[src/rtl/frame_decoder.sv]
// ETROC2 word-stream frame decoder: classifies aligned 40-bit words, walks frames, emits hits and frame summaries.
// Optional CRC-8 frame check is compiled in when CRC_CHECK_EN is defined.
module frame_decoder #(
  parameter logic [15:0] HEADER_ID = 16'h3C5C,
  parameter int unsigned MAX_HITS  = 16,
  parameter logic [7:0]  CRC_POLY  = 8'h2F
) (
  input  logic        CLK,
  input  logic        RSTn,
  input  logic [39:0] WordIn,
  input  logic        WordValid,
  input  logic        Aligned,
  output logic        HitValid,
  output logic [1:0]  HitEA,
  output logic [3:0]  HitCol,
  output logic [3:0]  HitRow,
  output logic [9:0]  HitTOA,
  output logic [8:0]  HitTOT,
  output logic [9:0]  HitCAL,
  output logic [7:0]  FrameL1Counter,
  output logic [1:0]  FrameType,
  output logic [11:0] FrameBCID,
  output logic        FrameDone,
  output logic [16:0] FrameChipId,
  output logic [5:0]  FrameStatus,
  output logic [7:0]  FrameHits,
  output logic        HitCountErr,
  output logic        CrcErr,
  output logic        ProtocolErr,
  output logic [23:0] FrameCount,
  output logic [15:0] ErrorCount
);

  localparam logic [7:0] MAX_HITS_W = MAX_HITS[7:0];

  typedef enum logic {
    IDLE,
    PAYLOAD
  } state_t;

  state_t state;
  logic   ovf_seen;

  logic word_ok;
  logic is_header;
  logic is_filler;
  logic is_data;
  logic is_trailer;
  logic in_payload;
  logic start_frame;
  logic take_hit;
  logic take_trailer;
  logic hit_overflow;
  logic prot_err;
  logic hit_cnt_bad;
  logic crc_bad;
  logic err_event;

  always_comb begin
    word_ok      = WordValid & Aligned;
    is_header    = (WordIn[39:22] == {HEADER_ID, 2'b00});
    is_filler    = (WordIn[39:22] == {HEADER_ID, 2'b10});
    is_data      = WordIn[39] & ~is_header & ~is_filler;
    is_trailer   = ~WordIn[39] & ~is_header & ~is_filler;
    in_payload   = (state == PAYLOAD);
    start_frame  = word_ok & is_header;
    take_hit     = word_ok & in_payload & is_data;
    take_trailer = word_ok & in_payload & is_trailer;
    // Only the first hit beyond MAX_HITS flags; later ones in the same frame are silent.
    hit_overflow = take_hit & (FrameHits == MAX_HITS_W) & ~ovf_seen;
    prot_err     = word_ok & ((~in_payload & (is_data | is_trailer)) |
                              (in_payload & (is_header | is_filler)) |
                              hit_overflow);
    hit_cnt_bad  = (FrameHits != WordIn[15:8]);
    err_event    = prot_err | (take_trailer & (hit_cnt_bad | crc_bad));
  end

  always_ff @(posedge CLK or negedge RSTn) begin
    if (!RSTn) begin
      state          <= IDLE;
      ovf_seen       <= 1'b0;
      HitValid       <= 1'b0;
      HitEA          <= '0;
      HitCol         <= '0;
      HitRow         <= '0;
      HitTOA         <= '0;
      HitTOT         <= '0;
      HitCAL         <= '0;
      FrameL1Counter <= '0;
      FrameType      <= '0;
      FrameBCID      <= '0;
      FrameDone      <= 1'b0;
      FrameChipId    <= '0;
      FrameStatus    <= '0;
      FrameHits      <= '0;
      HitCountErr    <= 1'b0;
      ProtocolErr    <= 1'b0;
      FrameCount     <= '0;
      ErrorCount     <= '0;
    end else begin
      HitValid    <= 1'b0;
      FrameDone   <= 1'b0;
      HitCountErr <= 1'b0;
      ProtocolErr <= prot_err;

      case (state)
        IDLE:    if (start_frame) state <= PAYLOAD;
        PAYLOAD: if (word_ok && (is_filler || is_trailer)) state <= IDLE;
        default: state <= IDLE;
      endcase
      if (!Aligned) state <= IDLE;

      if (start_frame) begin
        FrameL1Counter <= WordIn[21:14];
        FrameType      <= WordIn[13:12];
        FrameBCID      <= WordIn[11:0];
        FrameHits      <= '0;
        ovf_seen       <= 1'b0;
      end

      if (take_hit) begin
        HitValid <= 1'b1;
        HitEA    <= WordIn[38:37];
        HitCol   <= WordIn[36:33];
        HitRow   <= WordIn[32:29];
        HitTOA   <= WordIn[28:19];
        HitTOT   <= WordIn[18:10];
        HitCAL   <= WordIn[9:0];
        if (FrameHits != 8'hFF) FrameHits <= FrameHits + 8'd1;
        if (hit_overflow) ovf_seen <= 1'b1;
      end

      if (take_trailer) begin
        FrameDone   <= 1'b1;
        FrameChipId <= WordIn[38:22];
        FrameStatus <= WordIn[21:16];
        HitCountErr <= hit_cnt_bad;
        FrameCount  <= FrameCount + 24'd1;
      end

      if (err_event && (ErrorCount != 16'hFFFF)) ErrorCount <= ErrorCount + 16'd1;
    end
  end

`ifdef CRC_CHECK_EN
  logic [7:0] crc_q;
  logic       crc_err_q;

  function automatic logic [7:0] crc_step(input logic [7:0] crc_in, input logic [39:0] word,
                                          input int unsigned nbits);
    logic [7:0]  c;
    logic [39:0] w;
    logic        fb;
    c = crc_in;
    w = word;
    for (int unsigned i = 0; i < 40; i++) begin
      if (i < nbits) begin
        fb = c[7] ^ w[39];
        c  = {c[6:0], 1'b0} ^ (fb ? CRC_POLY : 8'h00);
        w  = {w[38:0], 1'b0};
      end
    end
    return c;
  endfunction

  // The trailer contributes only its upper 32 bits; its low byte carries the expected CRC.
  always_comb crc_bad = (crc_step(crc_q, WordIn, 32) != WordIn[7:0]);

  always_ff @(posedge CLK or negedge RSTn) begin
    if (!RSTn) begin
      crc_q     <= '0;
      crc_err_q <= 1'b0;
    end else begin
      crc_err_q <= take_trailer & crc_bad;
      if (start_frame)   crc_q <= crc_step(8'h00, WordIn, 40);
      else if (take_hit) crc_q <= crc_step(crc_q, WordIn, 40);
    end
  end

  assign CrcErr = crc_err_q;
`else
  logic [7:0] unused_crc_poly;
  assign unused_crc_poly = CRC_POLY;
  assign crc_bad         = 1'b0;
  assign CrcErr          = 1'b0;
`endif

endmodule

[config.mk]
export PLATFORM = asap7
export DESIGN_NAME = frame_decoder
export DESIGN_NICKNAME = d
export VERILOG_FILES = /design/src/rtl/frame_decoder.sv
export SDC_FILE = /design/constraint.sdc
export NUM_CORES = 1
export LEC_CHECK = 0
export ABC_AREA = 1
export BUFFER_PORTS_ARGS = -buffer_cell BUFx2_ASAP7_75t_R
export CORE_ASPECT_RATIO = 0.6
export CORE_UTILIZATION = 35
export CORNER = TC
export DETAILED_ROUTE_END_ITERATION = 10
export PLACE_DENSITY = 0.64
export SLEW_MARGIN = 10
export SYNTH_ARGS = -nofsm -noshare
export SYNTH_HDL_FRONTEND = slang
export SYNTH_SLANG_ARGS = --single-unit
export TNS_END_PERCENT = 20
[constraint.sdc]
# times in ps, capacitances in fF
create_clock -name CLK -period 440 [get_ports CLK]
set_clock_uncertainty 20 [all_clocks]
set_input_delay 66 -clock CLK [delete_from_list [all_inputs] [get_ports CLK]]
set_output_delay 66 -clock CLK [all_outputs]
set_load 3 [all_outputs]
* Word-level counts from Yosys, hierarchy flattened *
Cells that the tools add are included.

storage, ports and cells
  word-level logic and storage cells = 70
  output and inout bits = 137
  flip-flop bits (word level) = 138
  input port bits = 44

operators by class
  bitwise gates (word level) = 25
  reduce and logical (&&, ||, !) cells = 3
  multiplexer cells = 13
  $add $sub $neg = 3
  equality and inequality tests = 6

operators with widths
  kind                     number
  $eq A18 B16 Y1 const B   2
  $add A24 B1 Y24 const B  1
  $mux W8                  3
  $add A16 B1 Y16 const B  1
  $ne A16 B16 Y1 const B   1
  $and A1 B1 Y1            15
  $mux W1                  9
  $add A8 B1 Y8 const B    1
  $eq A8 B5 Y1 const B     1
  $ne A8 B8 Y1             1
  $ne A8 B8 Y1 const B     1
  $not A1 Y1               5
  $or A1 B1 Y1             5
  $logic_and A1 B1 Y1      2
  $pmux W1 S2              1
  $logic_or A1 B1 Y1       1

* Depth between registers and ports, before layout *
Gate-level depths: netlist of the first run.

  depth after elaboration = 11
  gate-level depth with buffers = 12
  mapped depth without buffers = 11

* Worst setup path before layout of the first run *
OpenSTA, ideal clock, no wires.

  path kind = reg-to-reg
  start = register ErrorCount[0]
  end = register ErrorCount[6]
  data arrival time = 324.0 ps
  stages on the path, launching flop included = 12
  period minus slack after synthesis = 364.4 ps
  setup time = 20.4 ps
  required time = 399.6 ps
  buffers on the path = 1
  path slack = 75.6 ps
  cell sequence = DFFASRHQNx1 -> NOR2x1 -> NAND2x1 -> NOR2x1 -> NAND2x1 -> NOR2x1 -> NAND2x1 -> NOR2x1 -> AOI21x1 -> BUFx3 -> NAND2x1 -> NAND2x2

between the ends
  cells in the longest elaborated chain, start to end = 2
  elaborated cells between the ends (all ways) = 3
  classes of those cells = add/sub (1); eq/ne (1); reduce/logical (1)

RTL lines
  element                                                                  line  RTL
  start, declared                                                          31    output logic [15:0] ErrorCount
  start signal, assigned                                                   141   if (err_event && (ErrorCount != 16'hFFFF)) ErrorCount <= ErrorCount + 16'd1;
  parallel branches: the longest is 2 deep, another holds $add A16 B1 Y16  --

Several ways; the timed one is not identified.
A chain may end at the register's enable or synchronous reset.

* Worst setup path in the final report of the first run *
  start = register ErrorCount[0]
  end = register ErrorCount[9]

Same word-level chain as after synthesis.

==> results_tabular.tex, run 1 <==
\begin{tabular}{lr}
\hline
Metric & Value \\
\hline
\multicolumn{2}{l}{\textbf{Run status}} \\
\quad Status & completed \\
\multicolumn{2}{l}{\textbf{Place}} \\
\quad Post-placement cell count & between 1k and 1.5k \\
\quad Weighted congestion reported at the end of routability-driven placement & about 0.55 \\
\quad Number of port buffers & $\sim$180 \\
\quad Detailed placement HPWL & roughly 1800 um \\
\quad Pre-CTS WS & between 50 and 60 ps \\
\multicolumn{2}{l}{\textbf{Setup path}} \\
\quad Worst R2R Path Depth & 12 \\
\quad Reg2reg end & ErrorCount[9] \\
\quad R2R Path Start & ErrorCount[0] \\
\quad Arrival time at the worst endpoint & 426 ps \\
\quad Crit path capture type & register \\
\quad Type of element launching the critical path & register \\
\quad Worst setup path category & register to register \\
\quad Minimum setup slack among reg-to-reg paths & about 64 ps \\
\quad Highest fanout seen on the critical path & 9 \\
\quad Data required time of the critical path & approximately 490 ps \\
\multicolumn{2}{l}{\textbf{GRT}} \\
\quad Pin count of the biggest net entering global routing & 86 \\
\quad Via count of the first global-routing pass & roughly 7k \\
\quad Global-route congestion overflow total & 0 \\
\quad Global-route wire length before repair & between 3000 and 4000 um \\
\quad Overall fraction of global-route tracks in use & 0.07654 \\
\multicolumn{2}{l}{\textbf{Synth}} \\
\quad Async set or reset register ratio after synthesis & 1.000 \\
\quad Cells after Synth & a little over 800 \\
\quad Post-synthesis average cell area & between 0.1 and 0.15 um2 \\
\quad Cell area after synthesis & approximately 110 um2 \\
\quad Share of the yosys chip area belonging to registers & 0.4785 \\
\quad Count of cell types in the netlist & 29 \\
\quad Predominant post-synthesis flop cell & DFFASRHQNx1\_ASAP7\_75t\_R \\
\quad Yosys Warn Count & 1 \\
\quad Post-synthesis register bit count & 138 \\
\multicolumn{2}{l}{\textbf{Floorplanning}} \\
\quad Die Area & 389.4 um2 \\
\quad Die Y-Extent & between 15 and 20 um \\
\quad Cell Rows & 50 \\
\quad Initial standard-cell utilization of the core & 0.3554 \\
\quad DIE WIDTH & $\sim$25 um \\
\quad Core region area & 307.6 um2 \\
\quad I/O pin count & 181 \\
\multicolumn{2}{l}{\textbf{Timing}} \\
\quad Max-slew violation total from the final report & 0 \\
\quad Period utilization & 0.8541 \\
\quad Sum Neg Setup Slack & 0 ps \\
\quad Minimum clock period & around 380 ps \\
\quad Final setup slack of the worst path & 64.19 ps \\
\quad Pin slew with the least headroom to its limit & 214.5 ps \\
\quad Highest clock rate & between 2000 and 3000 MHz \\
\quad Unrepaired setup endpoints after global routing & no \\
\quad Worst rel slew slack & 0.3298 \\
\quad Total of endpoints with negative setup slack in the final report & 0 \\
\quad Number of hold-slack violations in the final timing report & 0 \\
\multicolumn{2}{l}{\textbf{Layout}} \\
\quad Area of the multi-input gates & 46.28 um2 \\
\quad Fraction of final layout cells sized beyond drive strength 1 & 0.2805 \\
\quad Fillers & approximately 1.6k \\
\quad Number of antenna repair diodes & 0 \\
\quad Area grow syn2layout & 26.36\% \\
\quad Area of all sequential standard cells & 52.31 um2 \\
\quad Fin cells & between 1k and 1.5k \\
\quad Total Nets Final & 1186 \\
\multicolumn{2}{l}{\textbf{Route}} \\
\quad Number of design rule violations left after detail routing & 0 \\
\quad Mean number of vias per cell & just over 6 \\
\quad Pre-antenna DRT Iters & 5 \\
\quad First DRT Iteration DRCs & about 140 \\
\quad Overall via count from detail\_route & between 7k and 8k \\
\quad Total length of routed wires & roughly 2400 um \\
\quad Routed wirelength normalized by instance count & 1.909 um \\
\quad Routed Antenna Nets & 0 \\
\multicolumn{2}{l}{\textbf{Clock network}} \\
\quad Maximum count of clock buffers along a single path & 2 \\
\quad Number of buffers added for setup after CTS & 0 \\
\quad Clock latency on the worst-skew pair & between 80 and 90 ps \\
\quad Clock sinks & between 100 and 150 \\
\quad Cell chosen for the clock root & BUFx8\_ASAP7\_75t\_R \\
\quad CTS buffer count & 17 \\
\quad H-tree lvl count & 4 \\
\quad CTS tree & built \\
\quad Post-CTS clock slew at the launch and capture registers of the worst setup and hold paths & between 10 and 15 ps \\
\multicolumn{2}{l}{\textbf{Worst hold path}} \\
\quad Cell count of the worst hold path & 3 \\
\quad Worst min-delay path startpoint & WordValid \\
\quad Endpoint of the worst hold-timing path & ProtocolErr \\
\quad Worst hold-check path type & input pin to register \\
\multicolumn{2}{l}{\textbf{Power}} \\
\quad Leakage power total & about 110 nW \\
\quad Switching share of power & 0.2994 \\
\quad Net switching power & $\sim$0.27 mW \\
\quad Clock power frac & 0.549 \\
\quad P\_int & $\sim$0.63 mW \\
\quad VDD IR-drop max & 0.003663 V \\
\quad Power Total & between 0.8 and 0.9 mW \\
\quad Sequential share of power & 0.297 \\
\quad Combinational cell fraction of total power & 0.155 \\
\quad Power density over the cells & 6480 nW/um2 \\
\multicolumn{2}{l}{\textbf{Flow run}} \\
\quad \# Max-Cap Violations & 0 \\
\hline
\end{tabular}
-- registers in the layout (all words and copies together), names as in the netlist, 2 cells and up --
| name | flops |
|---|---|
| HitEA | 2 |
| HitCAL | 10 |
| FrameType | 2 |
| FrameCount | 24 |
| HitTOA | 10 |
| FrameHits | 8 |
| HitCol | 4 |
| FrameL1Counter | 8 |
| FrameChipId | 17 |
| FrameBCID | 12 |
| ErrorCount | 16 |
| FrameStatus | 6 |
| HitRow | 4 |
| HitTOT | 9 |
-- through the flow --
stage	hold WS [ps]	area, um2	utilization
after floorplan	24.84	115.3	-
after global placement	43.94	130.7	0.4247
after detailed placement	43.90	130.7	0.4247
after CTS	0.5597	138.1	0.4489
after global routing	3.888	138.2	0.4491
final	7.440	138.2	0.4491
-- cell families (layout without fill, tap and decap cells) --
| kind of cell | after synthesis | in the layout | share of synthesized area |
|---|---|---|---|
| AO/OA/AOI/OAI | 136 | 136 | 0.1189 |
| buffers and inverters | 220 | 422 | 0.09748 |
| other | 2 | 139 | 0.0008001 |
| XOR/XNOR | 43 | 43 | 0.06308 |
| AND/OR/NAND/NOR | 277 | 277 | 0.2412 |
| flip-flops | 138 | 138 | 0.4785 |
-- final cells by class --
class,count,area share
clock buffer,24,0.04738
clock inverter,8,0.004749
inverter,193,0.06142
multi-input combinational,456,0.3350
sequential,138,0.3786
tap,100,0.02111
tie,139,0.04401
timing repair buffer,197,0.1077
-- how the worst max path moves through the flow --
stage	from	end	slack (ps)	depth (start not counted)
4_1_cts	ErrorCount[0]	ErrorCount[11]	58	12
2_1_floorplan	ErrorCount[0]	ErrorCount[6]	76	11
3_5_place_dp	Aligned	ErrorCount[11]	50	11
6_report	ErrorCount[0]	ErrorCount[9]	64	12
5_1_grt	ErrorCount[0]	ErrorCount[11]	45	12
3_3_place_gp	Aligned	FrameHits[3]	56	8
-- power by group through the flow --
stage,clock (mW),sequential [mW],combinational [mW]
floorplan,0,0.269,0.0938
global placement,0,0.270,0.139
detailed placement,0,0.270,0.139
CTS,0.501,0.266,0.140
global route,0.513,0.267,0.147
finish,0.491,0.266,0.138
-- worst max-delay path, cell delays in order, from the launching register on --
cell,delay [ps]
DFFASRHQNx1_ASAP7_75t_R,73
NOR2x1_ASAP7_75t_R,24
NAND2x1_ASAP7_75t_R,21
NOR2x1_ASAP7_75t_R,18
NAND2x1_ASAP7_75t_R,21
NOR2x1_ASAP7_75t_R,19
NAND2x1_ASAP7_75t_R,23
NOR2x1_ASAP7_75t_R,18
INVx1_ASAP7_75t_R,15
OAI21x1_ASAP7_75t_R,39
BUFx3_ASAP7_75t_R,45
NAND2x2_ASAP7_75t_R,17
NAND2x2_ASAP7_75t_R,9
-- metal layers --
| layer | vias to the layer above | wire, um | GRT usage | share of wire |
|---|---|---|---|---|
| M1 | 2946 | - | - | - |
| M5 | 0 | 137 | 0.03324 | 0.057 |
| M3 | 414 | 1023 | 0.1333 | 0.43 |
| M7 | - | 0 | 0 | 0 |
| M4 | 144 | 222 | 0.03002 | 0.093 |
| M2 | 4153 | 1013 | 0.1828 | 0.42 |
| M6 | 0 | 0 | 0 | 0 |
-- placed cells by master, fill, tap and decap left out, drive strengths merged --
cell       count
BUF          221
INV          201
DFFASRHQN    138
TIEHI        138
NOR2         124
AO21         100
NAND2         83
XOR2          35
AND2          26
AND3          22
OAI21         21
AOI21         10
XNOR2          8
NAND3          5
NOR3           5
OR4            4
AND4           3
AND5           2
AOI22          2
OR3            2
OA21           2
OAI22          1
OR5            1
TIELO          1
-- synthesized netlist by cell type (4+ instances only) --
master	number	area [um2]
INVx1_ASAP7_75t_R	190	8.311
XNOR2x2_ASAP7_75t_R	8	1.283
OAI21x1_ASAP7_75t_R	21	2.449
NOR3x1_ASAP7_75t_R	5	0.8019
NAND3x1_ASAP7_75t_R	5	0.8019
AO21x1_ASAP7_75t_R	100	8.748
DFFASRHQNx1_ASAP7_75t_R	138	52.31
BUFx2_ASAP7_75t_R	25	1.823
NAND2x1_ASAP7_75t_R	63	5.511
NAND2x2_ASAP7_75t_R	20	2.916
AOI21x1_ASAP7_75t_R	10	1.166
AND3x1_ASAP7_75t_R	22	1.925
AND2x2_ASAP7_75t_R	26	2.274
OR4x1_ASAP7_75t_R	4	0.4082
XOR2x2_ASAP7_75t_R	35	5.613
NOR2x1_ASAP7_75t_R	123	10.76
-- what timing repair did --
| action | 4_1_cts | 5_1_grt |
|---|---|---|
| endpoints found under the hold margin | 19 | 2 |
| resized for setup | 0 | 0 |
| hold buffers | 3 | 1 |
(Power assumes the default switching activity.)
==> inputs of run 2 (changes only) <==
--- a/config.mk
+++ b/config.mk
@@ -12,6 +12,7 @@
 export CORNER = TC
 export DETAILED_ROUTE_END_ITERATION = 10
 export PLACE_DENSITY = 0.64
+export RECOVER_POWER = 50
 export SLEW_MARGIN = 10
 export SYNTH_ARGS = -nofsm -noshare
 export SYNTH_HDL_FRONTEND = slang
==> run 2 against run 1 <==
Utilization about the same. Via count shrank 0.38%. First-iteration DRC count up 3.5%. Critical endpoint unchanged. Highest routed layer unchanged.
==> results_tabular.tex, run 2 (synthesis gave the netlist of run 1 again) <==
\begin{tabular}{lr}
\hline
Metric & Value \\
\hline
\multicolumn{2}{l}{\textbf{Clock network}} \\
\quad Clock latency on the worst-skew pair & 80 ps (about the same) \\
\quad CTS hold repair buffers & 3 (unchanged) \\
\quad Maximum count of clock buffers along a single path & 2 (unchanged) \\
\quad CTS buffer count & 17 (unchanged) \\
\quad Clock sinks & 138 (unchanged) \\
\quad Post-CTS clock slew at the launch and capture registers of the worst setup and hold paths & 12 ps (about the same) \\
\quad H-tree lvl count & 4 (unchanged) \\
\quad Cells resized by post-CTS repair & 0 (unchanged) \\
\quad Cell chosen for the clock root & BUFx8\_ASAP7\_75t\_R \\
\quad CTS tree & built \\
\quad Number of buffers added for setup after CTS & 0 (unchanged) \\
\multicolumn{2}{l}{\textbf{Setup path}} \\
\quad Cell chain of the critical path & NOR2x1 -> NAND2x1 -> NOR2x1 -> NAND2x1 -> NOR2x1 -> NAND2x1 -> NOR2x1 -> INVx1 -> OAI21x1 -> BUFx3 -> NAND2x2 -> NAND2x2 \\
\quad Highest fanout seen on the critical path & 9 (unchanged) \\
\quad Type of element launching the critical path & register \\
\quad Family of cells with the greatest summed delay on the critical path & simple AND/OR/NAND/NOR gates \\
\quad Worst setup path category & register to register \\
\quad Reg2reg end & ErrorCount[9] \\
\quad Crit-path slowest cell & DFFASRHQNx1\_ASAP7\_75t\_R \\
\quad Crit path capture type & register \\
\quad Worst R2R Path Depth & 12 (unchanged) \\
\quad Arrival time at the worst endpoint & 426 ps (about the same) \\
\quad Minimum setup slack among reg-to-reg paths & 64 ps (about the same) \\
\quad Data required time of the critical path & 490 ps (about the same) \\
\quad Combined buffer and inverter count along the critical path & 2 (unchanged) \\
\quad Delay contributed by the slowest stage of the critical path & 73 ps (about the same) \\
\quad Cell with the most instances on the worst path & NOR2x1\_ASAP7\_75t\_R \\
\quad R2R Path Start & ErrorCount[0] \\
\multicolumn{2}{l}{\textbf{Layout}} \\
\quad Fraction of final layout cells sized beyond drive strength 1 & 0.2805 (unchanged) \\
\quad Number of antenna repair diodes & 0 (unchanged) \\
\quad Register with the most flip-flops & FrameCount \\
\quad Final core utilization & 0.4486 (-0.0004740) \\
\quad Area grow syn2layout & 26.23\% \\
\quad Commonest non-fill, non-tap cells in the layout & INVx1\_ASAP7\_75t\_R, BUFx2\_ASAP7\_75t\_R, DFFASRHQNx1\_ASAP7\_75t\_R, TIEHIx1\_ASAP7\_75t\_R, NOR2x1\_ASAP7\_75t\_R \\
\quad Total Nets Final & 1186 (unchanged) \\
\quad Registers with the most flip-flops & FrameCount: 24 flops, FrameChipId: 17 flops, ErrorCount: 16 flops \\
\quad Most common library cell in the layout ignoring fill and taps & INVx1\_ASAP7\_75t\_R \\
\quad Flip-flop count of the largest register after layout & 24 (unchanged) \\
\multicolumn{2}{l}{\textbf{Floorplanning}} \\
\quad DIE WIDTH & 24.82 um (unchanged) \\
\quad Core region area & 307.6 um2 (unchanged) \\
\quad Die Area & 389.4 um2 (unchanged) \\
\quad I/O pin count & 181 (unchanged) \\
\quad Die Y-Extent & 15.69 um (unchanged) \\
\quad Cell Rows & 50 (unchanged) \\
\quad Initial standard-cell utilization of the core & 0.3554 (unchanged) \\
\multicolumn{2}{l}{\textbf{Worst hold path}} \\
\quad Worst hold-check path type & input pin to register \\
\quad Cell count of the worst hold path & 3 (unchanged) \\
\quad Worst min-delay path startpoint & WordValid \\
\quad Endpoint of the worst hold-timing path & ProtocolErr \\
\multicolumn{2}{l}{\textbf{GRT}} \\
\quad Overall fraction of global-route tracks in use & 0.07654 (unchanged) \\
\quad Global-route congestion overflow total & 0 (unchanged) \\
\quad Global-route wire length before repair & 3708 um (unchanged) \\
\quad Via count of the first global-routing pass & 7091 (unchanged) \\
\quad Pin count of the biggest net entering global routing & 86 (unchanged) \\
\multicolumn{2}{l}{\textbf{Route}} \\
\quad First DRT Iteration DRCs & 148 (+3.5\%) \\
\quad Routed Antenna Nets & 0 (unchanged) \\
\quad Total length of routed wires & 2391 um (-0.21\%) \\
\quad Mean number of vias per cell & 6.078 (-0.38\%) \\
\quad Routed wirelength normalized by instance count & 1.905 um (-0.21\%) \\
\quad Number of design rule violations left after detail routing & 0 (unchanged) \\
\quad Pre-antenna DRT Iters & 5 (unchanged) \\
\quad Overall via count from detail\_route & 7628 (-0.38\%) \\
\multicolumn{2}{l}{\textbf{Timing}} \\
\quad Number of hold-slack violations in the final timing report & 0 (unchanged) \\
\quad Period utilization & 0.8542 (about the same) \\
\quad Sum Neg Setup Slack & 0 ps (unchanged) \\
\quad Pin slew with the least headroom to its limit & 318.1 ps (+103.6 ps) \\
\quad Max-slew violation total from the final report & 0 (unchanged) \\
\quad Unrepaired setup endpoints after global routing & no \\
\quad Highest clock rate & 2661 MHz (about the same) \\
\quad Worst rel slew slack & 0.005893 (-0.3239) \\
\quad Total of endpoints with negative setup slack in the final report & 0 (unchanged) \\
\quad Minimum clock period & 375.8 ps (+0.01420 ps) \\
\multicolumn{2}{l}{\textbf{Run status}} \\
\quad Status & completed \\
\multicolumn{2}{l}{\textbf{Flow run}} \\
\quad \# Max-Cap Violations & 0 (unchanged) \\
\multicolumn{2}{l}{\textbf{Place}} \\
\quad Detailed placement HPWL & 1825 um (unchanged) \\
\quad Weighted congestion reported at the end of routability-driven placement & 0.5517 (unchanged) \\
\quad Number of port buffers & 179 (unchanged) \\
\multicolumn{2}{l}{\textbf{Power}} \\
\quad Power density over the cells & 6483 nW/um2 (about the same) \\
\quad VDD IR-drop max & 0.003664 V (about the same) \\
\quad Leakage power total & 110.0 nW (-0.26\%) \\
\hline
\end{tabular}
## run 2: worst register-to-register path, stage delays in order (launching register included)
cell,delay (ps)
DFFASRHQNx1_ASAP7_75t_R,73
NOR2x1_ASAP7_75t_R,25
NAND2x1_ASAP7_75t_R,21
NOR2x1_ASAP7_75t_R,18
NAND2x1_ASAP7_75t_R,21
NOR2x1_ASAP7_75t_R,19
NAND2x1_ASAP7_75t_R,23
NOR2x1_ASAP7_75t_R,18
INVx1_ASAP7_75t_R,15
OAI21x1_ASAP7_75t_R,40
BUFx3_ASAP7_75t_R,47
NAND2x2_ASAP7_75t_R,18
NAND2x2_ASAP7_75t_R,9
## run 2: area by class of cell
| type | count | area, um2 |
|---|---|---|
| Clock buffer | 24 | 6.546 |
| Clock inverter | 8 | 0.6561 |
| Fill cell | 1615 | 169.6 |
| Inverter | 193 | 8.486 |
| Multi-Input combinational cell | 456 | 46.28 |
| Sequential cell | 138 | 52.31 |
| Tap cell | 100 | 2.916 |
| Tie cell | 139 | 6.080 |
| Timing Repair Buffer | 197 | 14.74 |
## run 2: layer usage
| layer | wire, um | global-route usage | up-vias |
|---|---|---|---|
| M2 | 1010 | 0.1828 | 4133 |
| M1 | - | - | 2946 |
| M5 | 137 | 0.03324 | 0 |
| M4 | 219 | 0.03002 | 142 |
| M3 | 1024 | 0.1333 | 407 |
| M7 | 0 | 0 | - |
| M6 | 0 | 0 | 0 |
## run 2: power by group
group | total, mW | internal (mW) | switching [mW] | leakage, nW
registers | 0.266 | 0.254 | 0.0115 | 20.7
logic | 0.138 | 0.0539 | 0.0840 | 78.4
clock network | 0.491 | 0.319 | 0.172 | 10.9
## run 2: worst max-delay path by stage
stage,start,end,slack (ps),cells past startpoint
after floorplan,ErrorCount[0],ErrorCount[6],76,11
after global placement,Aligned,FrameHits[3],56,8
after detailed placement,Aligned,ErrorCount[11],50,11
after CTS,ErrorCount[0],ErrorCount[11],58,12
after global routing,ErrorCount[0],ErrorCount[11],45,12
final,ErrorCount[0],ErrorCount[9],64,12
## run 2: stage by stage
| step | hold WS (ps) | worst slack (ps) | std cells | power [mW] | instance area, um2 |
|---|---|---|---|---|---|
| after detailed placement | 43.90 | 50.09 | 1219 | 0.4090 | 130.7 |
| final | 7.572 | 64.17 | 1255 | 0.8948 | 138.0 |
| after global routing | 3.888 | 44.53 | 1255 | 0.9257 | 138.0 |
| after global placement | 43.94 | 55.75 | 1219 | 0.4085 | 130.7 |
| after floorplan | 24.84 | 75.59 | 953 | 0.3629 | 115.3 |
| after CTS | 0.5597 | 58.00 | 1254 | 0.9060 | 138.1 |
==> inputs of run 3 (changes only) <==
--- a/config.mk
+++ b/config.mk
@@ -8,10 +8,10 @@
 export ABC_AREA = 1
 export BUFFER_PORTS_ARGS = -buffer_cell BUFx2_ASAP7_75t_R
 export CORE_ASPECT_RATIO = 0.6
-export CORE_UTILIZATION = 35
+export CORE_UTILIZATION = 45
 export CORNER = TC
 export DETAILED_ROUTE_END_ITERATION = 10
-export PLACE_DENSITY = 0.64
+export PLACE_DENSITY = 0.76
 export RECOVER_POWER = 50
 export SLEW_MARGIN = 10
 export SYNTH_ARGS = -nofsm -noshare
==> run 3 against run 2 <==
Utilization grew 12 points. Via count grew 2.9%. Routed wire length decreased by 4.2%. Sequential power is essentially flat. Design area shrank 1.8%. Count of clock-buffer cells in the layout is the same. Register-to-register slack got worse by 24 ps. Die area is 20% lower. Final cell count fell by 0.88%. Sequential share of layout area rose by 0.68 points. Critical endpoint is now ErrorCount[0]. Largest cell class unchanged. Largest power group unchanged. Highest routed layer unchanged.
==> results_tabular.tex, run 3 (synthesis gave the netlist of run 1 again) <==
\begin{tabular}{lr}
\hline
Metric & Value \\
\hline
\multicolumn{2}{l}{\textbf{Place}} \\
\quad Area post-placement & 129.9 um2 (-0.60\%) \\
\quad Number of port buffers & 179 (unchanged) \\
\quad Post-placement cell count & 1202 (-1.4\%) \\
\quad Weighted congestion reported at the end of routability-driven placement & 0.5813 (+5.4\%) \\
\quad Pre-CTS WS & 51.88 ps (+1.789 ps) \\
\quad Detailed placement HPWL & 1749 um (-4.2\%) \\
\multicolumn{2}{l}{\textbf{Route}} \\
\quad Total length of routed wires & 2290 um (-4.2\%) \\
\quad Pre-antenna DRT Iters & 4 (-1) \\
\quad Mean number of vias per cell & 6.311 (+3.8\%) \\
\quad Routed Antenna Nets & 0 (unchanged) \\
\quad Routed wirelength normalized by instance count & 1.841 um (-3.4\%) \\
\quad Number of design rule violations left after detail routing & 0 (unchanged) \\
\quad First DRT Iteration DRCs & 136 (-8.1\%) \\
\quad Overall via count from detail\_route & 7851 (+2.9\%) \\
\multicolumn{2}{l}{\textbf{Setup path}} \\
\quad R2R Path Start & ErrorCount[0] \\
\quad Critical path startpoint & ErrorCount[0] \\
\quad Arrival time at the worst endpoint & 452 ps (+25 ps) \\
\quad Worst R2R Path Depth & 11 (-1) \\
\quad Reg2reg end & ErrorCount[0] \\
\quad Crit path capture type & register \\
\quad Data required time of the critical path & 492 ps (+2 ps) \\
\quad Highest fanout seen on the critical path & 15 (+6) \\
\quad Worst setup path category & register to register \\
\quad Minimum setup slack among reg-to-reg paths & 40 ps (-24 ps) \\
\quad Type of element launching the critical path & register \\
\multicolumn{2}{l}{\textbf{Floorplanning}} \\
\quad Initial standard-cell utilization of the core & 0.4581 (+0.1027) \\
\quad Die Y-Extent & 14.07 um (-10\%) \\
\quad Die Area & 311.4 um2 (-20\%) \\
\quad DIE WIDTH & 22.12 um (-11\%) \\
\quad Cell Rows & 44 (-12\%) \\
\quad I/O pin count & 181 (unchanged) \\
\quad Core region area & 238.6 um2 (-22\%) \\
\multicolumn{2}{l}{\textbf{Timing}} \\
\quad Period utilization & 0.9082 (+0.05404) \\
\quad Final setup slack of the worst path & 40.39 ps (-23.78 ps) \\
\quad Pin slew with the least headroom to its limit & 269.3 ps (-48.85 ps) \\
\quad Minimum clock period & 399.6 ps (+23.78 ps) \\
\quad Sum Neg Setup Slack & 0 ps (unchanged) \\
\quad Max-slew violation total from the final report & 0 (unchanged) \\
\quad Total of endpoints with negative setup slack in the final report & 0 (unchanged) \\
\quad Unrepaired setup endpoints after global routing & no \\
\quad Number of hold-slack violations in the final timing report & 0 (unchanged) \\
\quad Worst rel slew slack & 0.1585 (+0.1526) \\
\quad Highest clock rate & 2502 MHz (-6.0\%) \\
\multicolumn{2}{l}{\textbf{GRT}} \\
\quad Via count of the first global-routing pass & 7187 (+1.4\%) \\
\quad Pin count of the biggest net entering global routing & 63 (-27\%) \\
\quad Global-route wire length before repair & 3598 um (-3.0\%) \\
\quad Global-route congestion overflow total & 0 (unchanged) \\
\quad Overall fraction of global-route tracks in use & 0.09158 (+0.01504) \\
\multicolumn{2}{l}{\textbf{Worst hold path}} \\
\quad Worst hold-check path type & input pin to register \\
\quad Worst min-delay path startpoint & WordIn[6] \\
\quad Cell count of the worst hold path & 4 (+1) \\
\quad Endpoint of the worst hold-timing path & HitCAL[6] \\
\multicolumn{2}{l}{\textbf{Power}} \\
\quad Power Total & 0.7751 mW (-13\%) \\
\quad Leakage power total & 105.7 nW (-3.9\%) \\
\quad Power density over the cells & 5717 nW/um2 (-12\%) \\
\quad VDD IR-drop max & 0.002864 V (-22\%) \\
\multicolumn{2}{l}{\textbf{Clock network}} \\
\quad Number of buffers added for setup after CTS & 0 (unchanged) \\
\quad Clock sinks & 138 (unchanged) \\
\quad Post-CTS clock slew at the launch and capture registers of the worst setup and hold paths & 15 ps (+3 ps) \\
\quad CTS tree & built \\
\quad H-tree lvl count & 4 (unchanged) \\
\quad CTS buffer count & 17 (unchanged) \\
\quad Clock latency on the worst-skew pair & 89 ps (+8 ps) \\
\quad Cell chosen for the clock root & BUFx4\_ASAP7\_75t\_R \\
\quad Maximum count of clock buffers along a single path & 2 (unchanged) \\
\multicolumn{2}{l}{\textbf{Layout}} \\
\quad Area of all sequential standard cells & 52.31 um2 (unchanged) \\
\quad Cell area after layout & 135.6 um2 (-1.8\%) \\
\quad Most common library cell in the layout ignoring fill and taps & BUFx2\_ASAP7\_75t\_R \\
\quad Number of antenna repair diodes & 0 (unchanged) \\
\quad Area of the multi-input gates & 46.28 um2 (unchanged) \\
\quad Register with the most flip-flops & FrameCount \\
\quad Fin cells & 1244 (-0.88\%) \\
\quad Fillers & 1357 (-16\%) \\
\quad Registers with the most flip-flops & FrameCount: 24 flops, FrameChipId: 17 flops, ErrorCount: 16 flops \\
\quad Fraction of final layout cells sized beyond drive strength 1 & 0.2803 (about the same) \\
\quad Total Nets Final & 1187 (+0.084\%) \\
\quad Flip-flop count of the largest register after layout & 24 (unchanged) \\
\quad Commonest non-fill, non-tap cells in the layout & BUFx2\_ASAP7\_75t\_R, INVx1\_ASAP7\_75t\_R, DFFASRHQNx1\_ASAP7\_75t\_R, TIEHIx1\_ASAP7\_75t\_R, NOR2x1\_ASAP7\_75t\_R \\
\quad Area grow syn2layout & 23.99\% \\
\multicolumn{2}{l}{\textbf{Flow run}} \\
\quad \# Max-Cap Violations & 0 (unchanged) \\
\multicolumn{2}{l}{\textbf{Run status}} \\
\quad Status & completed \\
\hline
\end{tabular}
==> run 3: final cells by class <==
class	count	area share
well taps	88	0.01893
repair buffers	198	0.1079
multi-input cells	456	0.3414
inverters	193	0.06249
flip-flops and latches	138	0.3859
tie cells	139	0.04485
clock inverters	8	0.005055
clock buffers	24	0.03356
==> run 3: how the worst max path moves through the flow <==
stage,end,slack [ps],cells past startpoint
2_1_floorplan,ErrorCount[6],76,11
3_3_place_gp,ErrorCount[0],61,11
3_5_place_dp,ErrorCount[0],52,11
4_1_cts,ErrorCount[0],48,11
5_1_grt,ErrorCount[0],28,11
6_report,ErrorCount[0],40,11
==> run 3: metrics by stage <==
stage          hold WS (ps)    util
5_1_grt              0.1376  0.5681
4_1_cts              0.2258  0.5677
6_report              2.594  0.5681
2_1_floorplan         24.84       -
3_5_place_dp          46.13  0.5442
3_3_place_gp          43.87  0.5442
==> run 3: power by group <==
part           internal (mW)  leakage, nW  switching, mW
clock                  0.218         7.46          0.153
combinational         0.0542         77.6         0.0842
sequential             0.253         20.7         0.0116
==> run 3: worst max-delay path: stages, from the launching register on <==
cell and delay [ps]:
DFFASRHQNx1_ASAP7_75t_R 75, NOR2x1_ASAP7_75t_R 25, NAND2x1_ASAP7_75t_R 23, NOR2x1_ASAP7_75t_R 20, NAND2x1_ASAP7_75t_R 22, NOR2x1_ASAP7_75t_R 34, NAND2x1_ASAP7_75t_R 32, NOR2x1_ASAP7_75t_R 20
INVx1_ASAP7_75t_R 15, OAI21x1_ASAP7_75t_R 14, BUFx6f_ASAP7_75t_R 30, XOR2x2_ASAP7_75t_R 42
==> run 3: routing by layer <==
metal	part of all wire	vias to the layer above	GRT usage	routed length, um
M5	0.042	0	0.02914	97
M3	0.43	505	0.1563	981
M4	0.11	124	0.03655	262
M1	-	2948	-	-
M6	0	0	0	0
M2	0.41	4274	0.2329	949
M7	0	-	0	0
==> run 3: what timing repair did <==
action	4_1_cts	5_1_grt
hold buffers	5	5
hold endpoints to repair	61	8
resized for setup	0	0
